<file path="config.mk">
export PLATFORM = asap7
export DESIGN_NAME = sm_sync_flat
export DESIGN_NICKNAME = d
export VERILOG_FILES = /design/src/rtl/sm_pkg.sv /design/src/rtl/sm_sync_if.sv /design/src/rtl/sm_sync_ch.sv /design/src/rtl/sm_sync.sv /design/src/flat_wrapper.sv
export SDC_FILE = /design/constraint.sdc
export NUM_CORES = 1
export LEC_CHECK = 0
export BUFFER_PORTS_ARGS = -buffer_cell BUFx2_ASAP7_75t_R
export CORE_MARGIN = 1
export CORE_UTILIZATION = 51
export CORNER = TC
export CTS_CLUSTER_SIZE = 8
export DETAILED_ROUTE_END_ITERATION = 16
export HOLD_SLACK_MARGIN = 5.0
export PLACE_DENSITY = 0.78
export RECOVER_POWER = 100
export SYNTH_ARGS = -nofsm -noshare
export SYNTH_HDL_FRONTEND = slang
export SYNTH_SLANG_ARGS = --single-unit
export TNS_END_PERCENT = 5
</file>
<file path="constraint.sdc">
# times in ps, capacitances in fF
create_clock -name clk_sys -period 436 [get_ports clk_sys]
set_input_delay 21.8 -clock clk_sys [delete_from_list [all_inputs] [get_ports clk_sys]]
set_output_delay 21.8 -clock clk_sys [all_outputs]
set_load 5 [all_outputs]
</file>
<file path="src/rtl/sm_pkg.sv">
// Shared constants and FSM encoding for the sm_sync front-end aligner.
package sm_pkg;
  localparam int NCH = 8;
  localparam int DW  = 16;
  localparam int TW  = 16;

  localparam logic [0:0] IDLE    = 1'b0;
  localparam logic [0:0] COLLECT = 1'b1;
endpackage

</file>
<file path="src/rtl/sm_sync_if.sv">
// Channel-in / frame-out bundle between the sensor side and sm_sync.
interface sm_sync_if #(parameter int DW = sm_pkg::DW);
  logic [DW-1:0] ch1_data, ch2_data, ch3_data, ch4_data;
  logic [DW-1:0] ch5_data, ch6_data, ch7_data, ch8_data;
  logic [7:0]    ch_vld;

  logic [DW-1:0] sm1_data, sm2_data, sm3_data, sm4_data;
  logic [DW-1:0] sm5_data, sm6_data, sm7_data, sm8_data;
  logic          sm_vld;
  logic [7:0]    sm_miss;

  modport master (
    output ch1_data, ch2_data, ch3_data, ch4_data,
           ch5_data, ch6_data, ch7_data, ch8_data, ch_vld,
    input  sm1_data, sm2_data, sm3_data, sm4_data,
           sm5_data, sm6_data, sm7_data, sm8_data, sm_vld, sm_miss
  );

  modport slave (
    input  ch1_data, ch2_data, ch3_data, ch4_data,
           ch5_data, ch6_data, ch7_data, ch8_data, ch_vld,
    output sm1_data, sm2_data, sm3_data, sm4_data,
           sm5_data, sm6_data, sm7_data, sm8_data, sm_vld, sm_miss
  );
endinterface

</file>
<file path="src/rtl/sm_sync_ch.sv">
// One channel slot: capture register plus the got bit for the current frame.
module sm_sync_ch #(
  parameter int DW = 16
) (
  input  logic          clk_sys,
  input  logic          rst_n,
  input  logic          vld,
  input  logic          clr,
  input  logic [DW-1:0] sample,
  output logic [DW-1:0] data,
  output logic          got,
  output logic          dup
);

  // The capture register survives frame boundaries so a missing channel
  // re-emits its last value; only got is cleared when the frame closes.
  always_ff @(posedge clk_sys or negedge rst_n) begin
    if (!rst_n) begin
      data <= '0;
      got  <= 1'b0;
    end else begin
      if (vld)
        data <= sample;
      if (clr)
        got <= 1'b0;
      else if (vld)
        got <= 1'b1;
    end
  end

  assign dup = vld & got;

endmodule

</file>
<file path="src/rtl/sm_sync.sv">
// Collects one sample per channel into a frame and emits all eight in parallel,
// closing early on a microsecond timeout when a channel goes quiet.
module sm_sync
  import sm_pkg::*;
#(
  parameter int DW = sm_pkg::DW,
  parameter int TW = sm_pkg::TW
) (
  input  logic          clk_sys,
  input  logic          rst_n,
  input  logic          pluse_us,
  input  logic [TW-1:0] cfg_timeout_us,
  sm_sync_if.slave      bus,
  output logic          sm_ovr,
  output logic [7:0]    err_cnt
);

  logic [DW-1:0]  ch_data    [NCH];
  logic [DW-1:0]  cap        [NCH];
  logic [DW-1:0]  frame_data [NCH];
  logic [DW-1:0]  sm_data    [NCH];
  logic [NCH-1:0] vld, got, dup;
  logic [NCH-1:0] miss;
  logic [0:0]     state;
  logic [TW-1:0]  cnt, cnt_inc;
  logic           done, timeout, emit, sm_vld;

  assign vld        = bus.ch_vld;
  assign ch_data[0] = bus.ch1_data;
  assign ch_data[1] = bus.ch2_data;
  assign ch_data[2] = bus.ch3_data;
  assign ch_data[3] = bus.ch4_data;
  assign ch_data[4] = bus.ch5_data;
  assign ch_data[5] = bus.ch6_data;
  assign ch_data[6] = bus.ch7_data;
  assign ch_data[7] = bus.ch8_data;

  for (genvar i = 0; i < NCH; i++) begin : g_ch
    sm_sync_ch #(.DW(DW)) u_ch (
      .clk_sys (clk_sys),
      .rst_n   (rst_n),
      .vld     (vld[i]),
      .clr     (emit),
      .sample  (ch_data[i]),
      .data    (cap[i]),
      .got     (got[i]),
      .dup     (dup[i])
    );
    assign frame_data[i] = vld[i] ? ch_data[i] : cap[i];
  end

  // Completion is blocked in the sm_vld cycle so frames are never back to back;
  // arrivals then simply open the next frame.
  assign cnt_inc = cnt + TW'(1);
  assign done    = ~sm_vld && ((got | vld) == {NCH{1'b1}});
  assign timeout = (state == COLLECT) && pluse_us &&
                   (cfg_timeout_us != '0) && (cnt_inc == cfg_timeout_us);
  assign emit    = done | timeout;

  always_ff @(posedge clk_sys or negedge rst_n) begin
    if (!rst_n) begin
      state <= IDLE;
      cnt   <= '0;
    end else begin
      if (emit)
        state <= IDLE;
      else if ((state == IDLE) && (|vld))
        state <= COLLECT;

      if ((state == IDLE) || emit)
        cnt <= '0;
      else if (pluse_us)
        cnt <= cnt_inc;
    end
  end

  always_ff @(posedge clk_sys or negedge rst_n) begin
    if (!rst_n) begin
      sm_vld  <= 1'b0;
      miss    <= '0;
      sm_ovr  <= 1'b0;
      err_cnt <= '0;
      for (int i = 0; i < NCH; i++)
        sm_data[i] <= '0;
    end else begin
      sm_vld <= emit;
      if (emit) begin
        miss <= done ? '0 : ~(got | vld);
        for (int i = 0; i < NCH; i++)
          sm_data[i] <= frame_data[i];
      end
      if (|dup)
        sm_ovr <= 1'b1;
      if (timeout && !done && (err_cnt != 8'hFF))
        err_cnt <= err_cnt + 8'd1;
    end
  end

  assign bus.sm_vld   = sm_vld;
  assign bus.sm_miss  = miss;
  assign bus.sm1_data = sm_data[0];
  assign bus.sm2_data = sm_data[1];
  assign bus.sm3_data = sm_data[2];
  assign bus.sm4_data = sm_data[3];
  assign bus.sm5_data = sm_data[4];
  assign bus.sm6_data = sm_data[5];
  assign bus.sm7_data = sm_data[6];
  assign bus.sm8_data = sm_data[7];

endmodule

</file>
<file path="src/flat_wrapper.sv">
// flat-port wrapper written by rule: the top's interface ports become plain ports
module sm_sync_flat import sm_pkg::*;
#(
  parameter int DW = sm_pkg::DW,
  parameter int TW = sm_pkg::TW
)
  (clk_sys, rst_n, pluse_us, cfg_timeout_us, sm_ovr, err_cnt, bus_ch1_data, bus_ch2_data, bus_ch3_data, bus_ch4_data, bus_ch5_data, bus_ch6_data, bus_ch7_data, bus_ch8_data, bus_ch_vld, bus_sm1_data, bus_sm2_data, bus_sm3_data, bus_sm4_data, bus_sm5_data, bus_sm6_data, bus_sm7_data, bus_sm8_data, bus_sm_vld, bus_sm_miss);
  sm_sync_if #(.DW(DW)) bus_i ();
  input  logic clk_sys;
  input  logic rst_n;
  input  logic pluse_us;
  input  logic [TW-1:0] cfg_timeout_us;
  output logic sm_ovr;
  output logic [7:0] err_cnt;
  input wire logic [$bits(bus_i.ch1_data)-1:0] bus_ch1_data;
  input wire logic [$bits(bus_i.ch2_data)-1:0] bus_ch2_data;
  input wire logic [$bits(bus_i.ch3_data)-1:0] bus_ch3_data;
  input wire logic [$bits(bus_i.ch4_data)-1:0] bus_ch4_data;
  input wire logic [$bits(bus_i.ch5_data)-1:0] bus_ch5_data;
  input wire logic [$bits(bus_i.ch6_data)-1:0] bus_ch6_data;
  input wire logic [$bits(bus_i.ch7_data)-1:0] bus_ch7_data;
  input wire logic [$bits(bus_i.ch8_data)-1:0] bus_ch8_data;
  input wire logic [$bits(bus_i.ch_vld)-1:0] bus_ch_vld;
  output wire logic [$bits(bus_i.sm1_data)-1:0] bus_sm1_data;
  output wire logic [$bits(bus_i.sm2_data)-1:0] bus_sm2_data;
  output wire logic [$bits(bus_i.sm3_data)-1:0] bus_sm3_data;
  output wire logic [$bits(bus_i.sm4_data)-1:0] bus_sm4_data;
  output wire logic [$bits(bus_i.sm5_data)-1:0] bus_sm5_data;
  output wire logic [$bits(bus_i.sm6_data)-1:0] bus_sm6_data;
  output wire logic [$bits(bus_i.sm7_data)-1:0] bus_sm7_data;
  output wire logic [$bits(bus_i.sm8_data)-1:0] bus_sm8_data;
  output wire logic [$bits(bus_i.sm_vld)-1:0] bus_sm_vld;
  output wire logic [$bits(bus_i.sm_miss)-1:0] bus_sm_miss;
  assign bus_i.ch1_data = bus_ch1_data;
  assign bus_i.ch2_data = bus_ch2_data;
  assign bus_i.ch3_data = bus_ch3_data;
  assign bus_i.ch4_data = bus_ch4_data;
  assign bus_i.ch5_data = bus_ch5_data;
  assign bus_i.ch6_data = bus_ch6_data;
  assign bus_i.ch7_data = bus_ch7_data;
  assign bus_i.ch8_data = bus_ch8_data;
  assign bus_i.ch_vld = bus_ch_vld;
  assign bus_sm1_data = bus_i.sm1_data;
  assign bus_sm2_data = bus_i.sm2_data;
  assign bus_sm3_data = bus_i.sm3_data;
  assign bus_sm4_data = bus_i.sm4_data;
  assign bus_sm5_data = bus_i.sm5_data;
  assign bus_sm6_data = bus_i.sm6_data;
  assign bus_sm7_data = bus_i.sm7_data;
  assign bus_sm8_data = bus_i.sm8_data;
  assign bus_sm_vld = bus_i.sm_vld;
  assign bus_sm_miss = bus_i.sm_miss;
  sm_sync #(.DW(DW), .TW(TW)) u_core (.clk_sys(clk_sys), .rst_n(rst_n), .pluse_us(pluse_us), .cfg_timeout_us(cfg_timeout_us), .bus(bus_i), .sm_ovr(sm_ovr), .err_cnt(err_cnt));
endmodule
</file>
==> impl_metrics.py, run 1 <==
metrics = {
    "floorplanning": {
        "floorplan.rows": 72,
        "design.core.area_um2": 379,
        "fp.dieH_um": 21.5,
        "pin_count": 301,
        "chipWidth_um": 21.5,
        "fp.dieArea_um2": 464,
        "floorplan.initialDensity_pct": 51.3,
    },
    "worst_setup_path": {
        "critical_path.most_common_cell": "OR5x1",
        "worstPathCellList": "OR3x1, OR5x1, XNOR2x1, OR5x1, OR4x1, NAND2x2, BUFx6f, BUFx24, OA21x2",
        "crit_path_end_kind": "flip-flop",
        "worst-setup-path-type": "reg -> reg",
        "cpLargestDelayFamily": "simple AND/OR/NAND/NOR gates",
        "cp-start-kind": "flip-flop",
        "crit_path_max_fanout": 37,
        "worstPathBufferInverterCount": 2,
        "crit_slowest_cell": "DFFASRHQNx1",
        "critPathMaxStageDelay_ps": 64,
        "required_ps": 513,
        "worst-endpoint-arrival_ps": 532,
    },
    "cts": {
        "clk-insertion-delay-late_ps": 99,
        "clock_tree.root_cell": "BUFx4",
        "clkTransAtPathRegs_ps": 14,
        "cts.path.max_buffers": 3,
        "htree_levels": 2,
        "clock_sink_count": 299,
        "tritoncts": "built",
        "cts_made_buffers": 43,
    },
    "min_path": {
        "type_of_the_tightest_min_delay_check": "in -> reg",
    },
    "drt": {
        "drc": 0,
        "routed_wirelength_um": 5440,
        "drt_first_iter_violations": 395,
        "postRouteAntennaNets": 0,
        "vias": 16900,
        "vias_per_cell": 6.64,
        "detail_route.first_pass.iterations": 4,
        "route.detailed.wl_per_inst_um": 2.14,
    },
    "global_routing": {
        "number_of_global_route_vias_before_repair": 15100,
        "groute.usage.overall_pct": 12.6,
        "overflow": 0,
        "grt_start_max_net_pins": 140,
        "grt_pass1_wl_um": 7620,
    },
    "place": {
        "place.gp.congestion": 0.558,
        "io_buffers": 300,
        "detailed_place_hpwl_um": 3000,
    },
    "power": {
        "fin_total_pwr_uw": 3550,
        "power.density_cell_area_nw_per_um2": 12600,
        "seq_power_share_pct": 32.4,
        "share_comb_of_total_power_pct": 49.7,
        "clkPwrFrac_pct": 17.9,
        "switchingPower_uw": 1320,
        "netSwitchingFraction_pct": 37.3,
        "p_int_uw": 2230,
        "power.ir.vdd_worst_v": 0.00417,
        "power.static_leakage_uw": 0.204,
    },
    "outcome": {
        "run_status": "finished with violations",
        "failing_checks": "max-slew violations, negative setup slack",
    },
    "sta": {
        "worstMarginPinSlew_ps": 557,
        "finalSetupViolCount": 71,
        "final_min_period_over_clock_period_pct": 104,
        "timing_max_transition_violations_final": 178,
        "final.min_clock_period_ps": 455,
        "final_hold_slack_ps": 7.91,
        "final_hold_viol_count": 0,
        "fmax_mhz": 2200,
        "slew-limit-headroom_pct": -74.0,
        "finClkSkew_ps": 8.06,
        "postLayoutSetupSlackWorst_ps": -18.8,
        "setup_repair_after_global_routing_missed_its_margin": "yes",
    },
    "logic_synthesis": {
        "netlist-cell-type-count": 34,
        "synth-main-ff-cell": "DFFASRHQNx1",
        "netlist_area_um2": 195,
        "synth.ff_latch_count": 299,
        "synthesis_warnings": 1,
        "postSynth.asyncResetShare_pct": 100,
        "synthesis.area_per_instance_um2": 0.158,
        "synthTopCellsByArea": "DFFASRHQNx1, OA21x2, AND3x1",
        "yosys.area.top_type_share_pct": 58.3,
        "post-synth-top-area-cell": "DFFASRHQNx1",
        "synth_sequential_area_ratio_pct": 58.3,
        "postSynthCellCount": 1230,
    },
    "cells_and_area": {
        "num-nets-final": 2553,
        "antennaDiodeCount": 0,
        "fraction_of_final_layout_cells_with_drive_strength_greater_than_1_pct": 49.8,
        "layout_common_cells": "BUFx2, DFFASRHQNx1, TIEHIx1, INVx1, AND3x1",
        "num-fill-cells": 1568,
        "layout-area-overhead-vs-synth_pct": 45.5,
        "layout.cells.most_common": "BUFx2",
    },
    "job": {
        "cap_violations": 0,
    },
}
## cell usage after synthesis (all sizes together) (6+ instances only)
master	count
OA21	128
INV	157
XNOR2	20
AO21	142
BUF	82
AND2	7
NOR2	20
AND3	140
DFFASRHQN	299
OR4	13
OR3	23
OR5	8
OAI21	17
XOR2	11
NAND2	136
OR2	6
## cells by family (layout without fill, tap and decap cells)
logic type,Yosys count,after routing,synth area share [%]
other,1,299,0.0225
buffers and inverters,239,1111,7.04
DFF,299,299,58.3
and+or+nand+nor,358,358,16.5
AOI/OAI and AO/OA,302,302,15.6
xor gates and xnor gates,31,31,2.56
## tightest hold or removal path, stage by stage
cell     delay, ps
BUFx2           16
BUFx2           20
BUFx2           22
INVx1           11
NAND2x1         12
AND3x1          17
## through the flow
step | setup slack (ps) | std cells | utilization, % | setup TNS, ps | cell area (µm²)
CTS | 0.582 | 2394 | 71.7 | 0 | 272
detailed placement | -2.97 | 1941 | 61.5 | -58.5 | 233
floorplan | -7.88 | 1528 | - | -394 | 208
global placement | 0.121 | 1941 | 61.5 | 0 | 233
global route | -30.3 | 2544 | 74.7 | -1502 | 283
finish | -18.8 | 2544 | 74.7 | -390 | 283
## metal layers
metal,global-route usage [%],vias up,wire length [µm]
M5,3.34,0,251
M6,0,0,0
M4,3.53,274,761
M1,-,6024,-
M7,0,-,0
M3,26.6,1561,2820
M2,28.4,9032,1610
## power by group through the flow
stage               sequential (µW)  clock, µW  combinational [µW]
floorplan                      1150          0                1240
global route                   1160        666                1820
finish                         1150        637                1770
detailed placement             1160          0                1550
CTS                            1140        637                1670
global placement               1150          0                1540
## registers in the layout, indices dropped and copies added (netlist names)
register / flops
u_core.sm_ovr: 1
u_core.bus.sm7_data: 16
u_core.g_ch.u_ch.data: 128
u_core.bus.sm_miss: 8
u_core.bus.sm4_data: 16
u_core.bus.sm_vld: 1
u_core.err_cnt: 8
u_core.state: 1
u_core.bus.sm2_data: 16
u_core.bus.sm1_data: 16
u_core.bus.sm3_data: 16
u_core.bus.sm6_data: 16
u_core.bus.sm5_data: 16
u_core.g_ch.u_ch.got: 8
u_core.bus.sm8_data: 16
u_core.cnt: 16
## final cells by class
cell class	count	area [µm²]	share of cell area [%]
well taps	144	4.20	1.48
clock inverters	1	0.0729	0.0258
clock buffers	46	8.11	2.86
repair buffers	907	69.9	24.7
tie cells	299	13.1	4.62
flip-flops and latches	299	113	40.0
multi-input cells	691	67.5	23.8
inverters	157	6.87	2.43
## final timing paths
kind | from | end | slack, ps | cells after the start
max | u_core.cnt[1] | u_core.bus.sm5_data[15] | -19 | 9
min | bus_ch_vld[5] | u_core.g_ch[5].u_ch.got | 8 | 6
max reg2reg | u_core.cnt[1] | u_core.bus.sm5_data[15] | -19 | 9
min reg2reg | u_core.bus.sm_miss[4] | u_core.bus.sm_miss[4] | 57 | 1
max in group asynchronous | rst_n | u_core.bus.sm1_data[8] | 189 | 6
min in group asynchronous | rst_n | u_core.bus.sm4_data[12] | 47 | 6
## timing repair
| action | 4_1_cts | 5_1_grt |
|---|---|---|
| setup endpoints to repair | 64 | 131 |
| pin swaps | 0 | 47 |
| hold buffers | 401 | 144 |
| hold endpoints to repair | 374 | 141 |
| gates cloned | 2 | 5 |
| setup buffers | 3 | 1 |
No activity file was read; power rests on OpenSTA's default activity.
==> run 2, diff against run 1 <==
--- a/config.mk
+++ b/config.mk
@@ -7,5 +7,6 @@
 export LEC_CHECK = 0
+export ABC_AREA = 1
 export BUFFER_PORTS_ARGS = -buffer_cell BUFx2_ASAP7_75t_R
 export CORE_MARGIN = 1
-export CORE_UTILIZATION = 51
+export CORE_UTILIZATION = 52
 export CORNER = TC
@@ -13,2 +14,3 @@
 export DETAILED_ROUTE_END_ITERATION = 16
+export GPL_ROUTABILITY_DRIVEN = 1
 export HOLD_SLACK_MARGIN = 5.0
--- a/constraint.sdc
+++ b/constraint.sdc
@@ -4,2 +4,2 @@
 set_output_delay 21.8 -clock clk_sys [all_outputs]
-set_load 5 [all_outputs]
+set_load 1 [all_outputs]
==> impl_metrics.py, run 2 <==
metrics = {
    "outcome": {
        "run_status": "finished with violations",
        "failing_checks": "max-slew violations, negative setup slack",
    },
    "worst_setup_path": {
        "timing.rr.end": "u_core.bus.sm5_data[4]",
        "critPathMaxStageDelay_ps": 68,
        "cpLargestDelayFamily": "simple AND/OR/NAND/NOR gates",
        "worst-setup-path-type": "reg -> reg",
        "worstRegToRegCells": 14,
        "worstPathCellList": "NOR2x2, NAND2x2, NOR2x2, NAND2x2, BUFx3, OAI21x1, NAND3x1, NAND2x1, NAND3x1, INVx2, AOI21x1, BUFx12, NAND2x1, NAND2x1",
        "worst-endpoint-arrival_ps": 520,
        "worstPathBufferInverterCount": 3,
        "critical_path.most_common_cell": "NAND2x1",
        "required_ps": 511,
        "crit_slowest_cell": "DFFASRHQNx1",
        "cp-start-kind": "flip-flop",
        "crit_path_max_fanout": 40,
        "rrSetupSlack_ps": -8,
        "regToRegStartpoint": "u_core.cnt[0]",
        "crit_path_end_kind": "flip-flop",
    },
    "logic_synthesis": {
        "netlist-cell-type-count": 32,
        "synthesis.area_per_instance_um2": 0.141,
        "synth.cells.most_frequent": "NAND2x1, DFFASRHQNx1, INVx1",
        "postSynth.asyncResetShare_pct": 100,
        "synth_sequential_area_ratio_pct": 50.0,
        "postSynthCellCount": 1605,
        "synth-main-ff-cell": "DFFASRHQNx1",
        "yosys.area.top_type_share_pct": 50.0,
        "post-synth-top-count-cell": "NAND2x1",
        "netlist_area_um2": 227,
        "synth.ff_latch_count": 299,
        "synthesis_warnings": 1,
        "post-synth-top-area-cell": "DFFASRHQNx1",
        "synthTopCellsByArea": "DFFASRHQNx1, NAND2x1, OAI21x1",
    },
    "cts": {
        "cts_made_buffers": 43,
        "clkTransAtPathRegs_ps": 13,
        "clock_tree.root_cell": "BUFx4",
        "tritoncts": "built",
        "clock_sink_count": 299,
        "clk-insertion-delay-late_ps": 100,
        "cts.path.max_buffers": 3,
        "htree_levels": 2,
    },
    "sta": {
        "postLayoutSetupSlackWorst_ps": -8.33,
        "setup_repair_after_global_routing_missed_its_margin": "yes",
        "finalSetupViolCount": 30,
        "slew-limit-headroom_pct": -41.1,
        "final_hold_viol_count": 0,
        "final.min_clock_period_ps": 444,
        "timing_max_transition_violations_final": 175,
        "fmax_mhz": 2250,
        "final_min_period_over_clock_period_pct": 102,
        "final_hold_slack_ps": 11.4,
        "finClkSkew_ps": 7.65,
        "worstMarginPinSlew_ps": 452,
    },
    "place": {
        "placement.cell_area_um2": 256,
        "place.gp.congestion": 0.549,
        "detailed_place_hpwl_um": 3290,
        "io_buffers": 300,
        "dp_cells": 2193,
    },
    "power": {
        "power.ir.vdd_worst_v": 0.00437,
        "power.density_cell_area_nw_per_um2": 10800,
        "fin_total_pwr_uw": 3310,
        "seq_power_share_pct": 33.4,
        "power.static_leakage_uw": 0.213,
        "p_int_uw": 2020,
        "share_comb_of_total_power_pct": 48.3,
        "netSwitchingFraction_pct": 39.2,
        "switchingPower_uw": 1300,
        "clkPwrFrac_pct": 18.3,
    },
    "drt": {
        "vias": 17900,
        "drc": 0,
        "route.detailed.wl_per_inst_um": 2.03,
        "postRouteAntennaNets": 0,
        "detail_route.first_pass.iterations": 4,
        "drt_first_iter_violations": 351,
        "vias_per_cell": 6.36,
        "routed_wirelength_um": 5720,
    },
    "floorplanning": {
        "fp.dieArea_um2": 523,
        "chipWidth_um": 22.9,
        "fp.dieH_um": 22.9,
        "design.core.area_um2": 433,
        "floorplan.rows": 77,
        "floorplan.initialDensity_pct": 52.3,
        "pin_count": 301,
    },
    "cells_and_area": {
        "finalInstanceArea_um2": 307,
        "antennaDiodeCount": 0,
        "largest_register_ffs": 128,
        "num-nets-final": 2821,
        "fraction_of_final_layout_cells_with_drive_strength_greater_than_1_pct": 39.1,
        "post-route-util_pct": 70.9,
        "fin_cells": 2821,
        "layout_common_cells": "BUFx2, NAND2x1, DFFASRHQNx1, TIEHIx1, INVx1",
        "layout-area-overhead-vs-synth_pct": 35.7,
        "layout.cells.most_common": "BUFx2",
        "max_flop_register": "u_core.g_ch.u_ch.data",
    },
    "min_path": {
        "type_of_the_tightest_min_delay_check": "in -> reg",
        "holdCritStartpoint": "pluse_us",
        "whs_path_cells": 6,
        "worstHoldEndpoint": "u_core.cnt[12]",
    },
    "global_routing": {
        "overflow": 0,
        "groute.usage.overall_pct": 12.2,
        "grt_start_max_net_pins": 131,
        "grt_pass1_wl_um": 8390,
        "number_of_global_route_vias_before_repair": 16800,
    },
    "job": {
        "cap_violations": 0,
    },
}
-- run 2: layout make-up --
class | instances | area [µm²]
Sequential cell | 299 | 113
Clock inverter | 1 | 0.0875
Tie cell | 299 | 13.1
Timing Repair Buffer | 929 | 71.7
Multi-Input combinational cell | 896 | 88.5
Tap cell | 154 | 4.49
Inverter | 198 | 8.69
Clock buffer | 45 | 7.51
Fill cell | 1880 | 126
-- run 2: what timing repair did --
| item | CTS | global route |
|---|---|---|
| endpoints found under the setup margin | 80 | 148 |
| cloned | 0 | 5 |
| setup buffers | 4 | 9 |
| pin swaps | 1 | 20 |
| resized for setup | 2 | 26 |
| endpoints found under the hold margin | 579 | 166 |
| hold buffers | 449 | 115 |
-- run 2: tightest hold or removal path, stage by stage --
cell and delay [ps]:
BUFx2 13, BUFx2 16, BUFx2 23, OA21x2 21
AO21x1 17, NOR2x2 11
-- run 2: cells by family (layout without fill, tap and decap cells) --
family,after synthesis,count (layout),synth area share [%]
XOR/XNOR,21,21,1.49
buffers and inverters,409,1173,11.0
flip-flops,299,299,50.0
AO/OA/AOI/OAI,322,322,14.8
AND/OR/NAND/NOR,553,553,22.7
other,1,299,0.0193
-- run 2: worst max path at each step --
| stage | depth (start not counted) | start | endpoint | slack, ps |
|---|---|---|---|---|
| after CTS | 15 | u_core.cnt[1] | u_core.bus.sm1_data[7] | -5 |
| final | 14 | u_core.cnt[0] | u_core.bus.sm5_data[4] | -8 |
| after detailed placement | 14 | u_core.cnt[0] | u_core.bus.sm7_data[1] | -7 |
| after global routing | 14 | u_core.cnt[0] | u_core.bus.sm5_data[4] | -31 |
| after floorplan | 13 | u_core.cnt[4] | u_core.bus.sm1_data[0] | 5 |
| after global placement | 15 | u_core.cnt[1] | u_core.bus.sm1_data[5] | 3 |
-- run 2: per-layer routing --
| metal | wire length (µm) | vias up | GRT usage [%] |
|---|---|---|---|
| M6 | 0 | 0 | 0 |
| M7 | 0 | - | 0 |
| M5 | 275 | 0 | 3.77 |
| M4 | 678 | 269 | 3.43 |
| M2 | 1770 | 9683 | 26.7 |
| M3 | 3000 | 1393 | 25.9 |
| M1 | - | 6587 | - |
-- run 2: power by group through the flow --
stage	clock network [µW]	logic, µW	registers (µW)
final	608	1600	1110
after global placement	0	1400	1110
after CTS	609	1510	1100
after detailed placement	0	1410	1120
after floorplan	0	1090	1110
after global routing	639	1680	1120
-- run 2: per-stage QoR --
stage	setup TNS (ps)	setup slack (ps)
after global routing	-2475	-30.8
after global placement	0	2.56
after detailed placement	-149	-6.74
final	-63.9	-8.33
after CTS	-45.0	-4.55
after floorplan	0	4.63
==> run 3, diff against run 2 <==
Settings changed: CELL_PAD_IN_SITES_DETAIL_PLACEMENT set to 2, CELL_PAD_IN_SITES_GLOBAL_PLACEMENT set to 2, CORE_UTILIZATION 52 to 34, PLACE_DENSITY 0.78 to 0.77.
==> impl_metrics.py, run 3 (synthesis gave the netlist of run 2 again) <==
metrics = {
    "outcome": {
        "run_status": "finished with violations",
        "failing_checks": "max-slew violations, negative setup slack",
    },
    "drt": {
        "vias_per_cell": 6.28,
        "drt-m2-wl_um": 2560,
        "route.m3.wl_um": 4190,
        "postRouteAntennaNets": 0,
        "routed_wirelength_um": 7620,
        "drt_first_iter_violations": 282,
        "routed-wl-m4_um": 520,
        "vias": 18100,
        "route.top_layer_used": "M5",
        "detail_route.first_pass.iterations": 4,
        "route.detailed.wl_per_inst_um": 2.64,
        "drc": 0,
    },
    "worst_setup_path": {
        "setup_crit_start": "u_core.cnt[1]",
        "cp-start-kind": "flip-flop",
        "critPathMaxStageDelay_ps": 68,
        "crit_path_end_kind": "flip-flop",
        "cp.depth": 15,
        "regToRegStartpoint": "u_core.cnt[1]",
        "cpLargestDelayFamily": "simple AND/OR/NAND/NOR gates",
        "worst-endpoint-arrival_ps": 507,
        "worstRegToRegCells": 15,
        "crit_slowest_cell": "DFFASRHQNx1",
        "required_ps": 506,
        "critical_path.most_common_cell": "NAND2x1",
        "worstPathCellList": "NOR2x2, NAND2x2, BUFx3, XOR2x2, XOR2x1, NOR2x1, NAND2x1, NOR2x1, NAND2x2, NOR2x2, AOI21x1, BUFx6f, BUFx6f, NAND2x1, NAND2x1",
        "crit_path_max_fanout": 16,
        "rrSetupSlack_ps": -0.7,
        "timing.rr.end": "u_core.bus.sm5_data[4]",
        "worstPathBufferInverterCount": 3,
        "worst_setup_path_endpoint": "u_core.bus.sm5_data[4]",
        "worst-setup-path-type": "reg -> reg",
    },
    "cts": {
        "clkTransAtPathRegs_ps": 10,
        "cts_made_buffers": 43,
        "cts.path.max_buffers": 3,
        "htree_levels": 2,
        "clock_sink_count": 299,
        "clk-insertion-delay-late_ps": 96,
        "clock_tree.root_cell": "BUFx8",
        "tritoncts": "built",
    },
    "cells_and_area": {
        "antennaDiodeCount": 0,
        "layout-area-overhead-vs-synth_pct": 38.4,
        "largest_register_ffs": 128,
        "fin_cells": 2889,
        "max_flop_register": "u_core.g_ch.u_ch.data",
        "fraction_of_final_layout_cells_with_drive_strength_greater_than_1_pct": 38.6,
        "layout_common_cells": "BUFx2, NAND2x1, DFFASRHQNx1, TIEHIx1, INVx1",
        "num-nets-final": 2804,
        "layout.cells.most_common": "BUFx2",
    },
    "power": {
        "power.ir.vdd_worst_v": 0.00459,
        "power.density_cell_area_nw_per_um2": 12000,
        "fin_total_pwr_uw": 3770,
        "power.static_leakage_uw": 0.219,
    },
    "sta": {
        "fmax_mhz": 2290,
        "finClkSkew_ps": 10.5,
        "postLayoutSetupSlackWorst_ps": -0.705,
        "setup_repair_after_global_routing_missed_its_margin": "yes",
        "final.min_clock_period_ps": 437,
        "final_min_period_over_clock_period_pct": 100,
        "timing_max_transition_violations_final": 146,
        "final_hold_viol_count": 0,
        "worstMarginPinSlew_ps": 420,
        "setup-tns-final_ps": -1.05,
        "slew-limit-headroom_pct": -31.3,
        "finalSetupViolCount": 2,
    },
    "floorplanning": {
        "fp.dieH_um": 27.8,
        "floorplan.initialDensity_pct": 34.3,
        "design.core.area_um2": 661,
        "pin_count": 301,
        "floorplan.rows": 95,
        "fp.dieArea_um2": 774,
        "chipWidth_um": 27.8,
    },
    "place": {
        "dpl_worst_slack_ps": -5.89,
        "io_buffers": 300,
        "dp_cells": 2293,
        "place.gp.congestion": 0.552,
        "detailed_place_hpwl_um": 4030,
    },
    "job": {
        "cap_violations": 0,
    },
    "global_routing": {
        "grt_start_max_net_pins": 75,
        "overflow": 0,
        "grt_pass1_wl_um": 10800,
        "groute.usage.overall_pct": 11.2,
        "number_of_global_route_vias_before_repair": 18200,
    },
    "min_path": {
        "holdCritStartpoint": "cfg_timeout_us[15]",
        "type_of_the_tightest_min_delay_check": "in -> reg",
    },
}
-- run 3: cell count changes in the layout (fill, tap and decap cells not counted), moves of 2 or more --
| cell | previous run | this run |
|---|---|---|
| NAND2x1 | 299 | 301 |
| BUFx3 | 36 | 44 |
| BUFx24 | 2 | 0 |
| INVx2 | 2 | 0 |
| NAND2x2 | 8 | 6 |
| BUFx8 | 40 | 5 |
| BUFx16f | 2 | 39 |
| BUFx6f | 13 | 16 |
| BUFx4 | 5 | 0 |
| BUFx2 | 869 | 847 |
-- run 3: repair_timing --
item	in CTS	in global routing
hold endpoints to repair	375	76
setup buffers	3	4
pin swaps	3	6
hold buffers	469	73
setup endpoints to repair	68	151
-- run 3: power breakdown --
| part | switching (µW) | internal [µW] | leakage, µW |
|---|---|---|---|
| Combinational | 972 | 649 | 0.147 |
| Sequential | 98.0 | 1020 | 0.0503 |
| Clock | 375 | 651 | 0.0217 |
-- run 3: worst min-delay path: cells and delay by family --
| kind | cells | cell delay (ps) |
|---|---|---|
| simple gates | 3 | 40 |
| buf+inv | 2 | 32 |
| compound gates | 2 | 17 |
-- run 3: worst min-delay path by stage --
stage | to | cells past startpoint | slack (ps)
after floorplan | u_core.bus.sm1_data[0] | 0 | 0.6
after global placement | u_core.g_ch[7].u_ch.data[7] | 1 | 35
after detailed placement | u_core.bus.sm8_data[8] | 1 | 32
after CTS | u_core.g_ch[2].u_ch.got | 3 | -34
after global routing | u_core.bus.sm_miss[3] | 7 | 6
final | u_core.bus.sm_miss[3] | 7 | 6
-- run 3: metrics by stage --
stage               util (%)  cell area (µm²)  hold WS, ps
floorplan                  -              240        0.637
global placement        39.2              259         35.2
detailed placement      39.2              259         32.1
CTS                     46.6              308        -34.4
global route            47.5              314         5.79
finish                  47.5              314         6.24
-- run 3: final cells by class --
| type | instances | area, µm² |
|---|---|---|
| multi-input combinational | 896 | 88.4 |
| tie | 299 | 13.1 |
| clock buffer | 44 | 13.4 |
| timing repair buffer | 912 | 69.2 |
| sequential | 299 | 113 |
| clock inverter | 3 | 0.612 |
| fill | 4385 | 347 |
| tap | 238 | 6.94 |
| inverter | 198 | 8.69 |
-- run 3: metal layers --
layer,GRT usage (%),vias up
M7,0,-
M6,0,0
M5,3.01,0
M4,2.68,259
M3,25.9,916
M2,22.5,10400
M1,-,6556
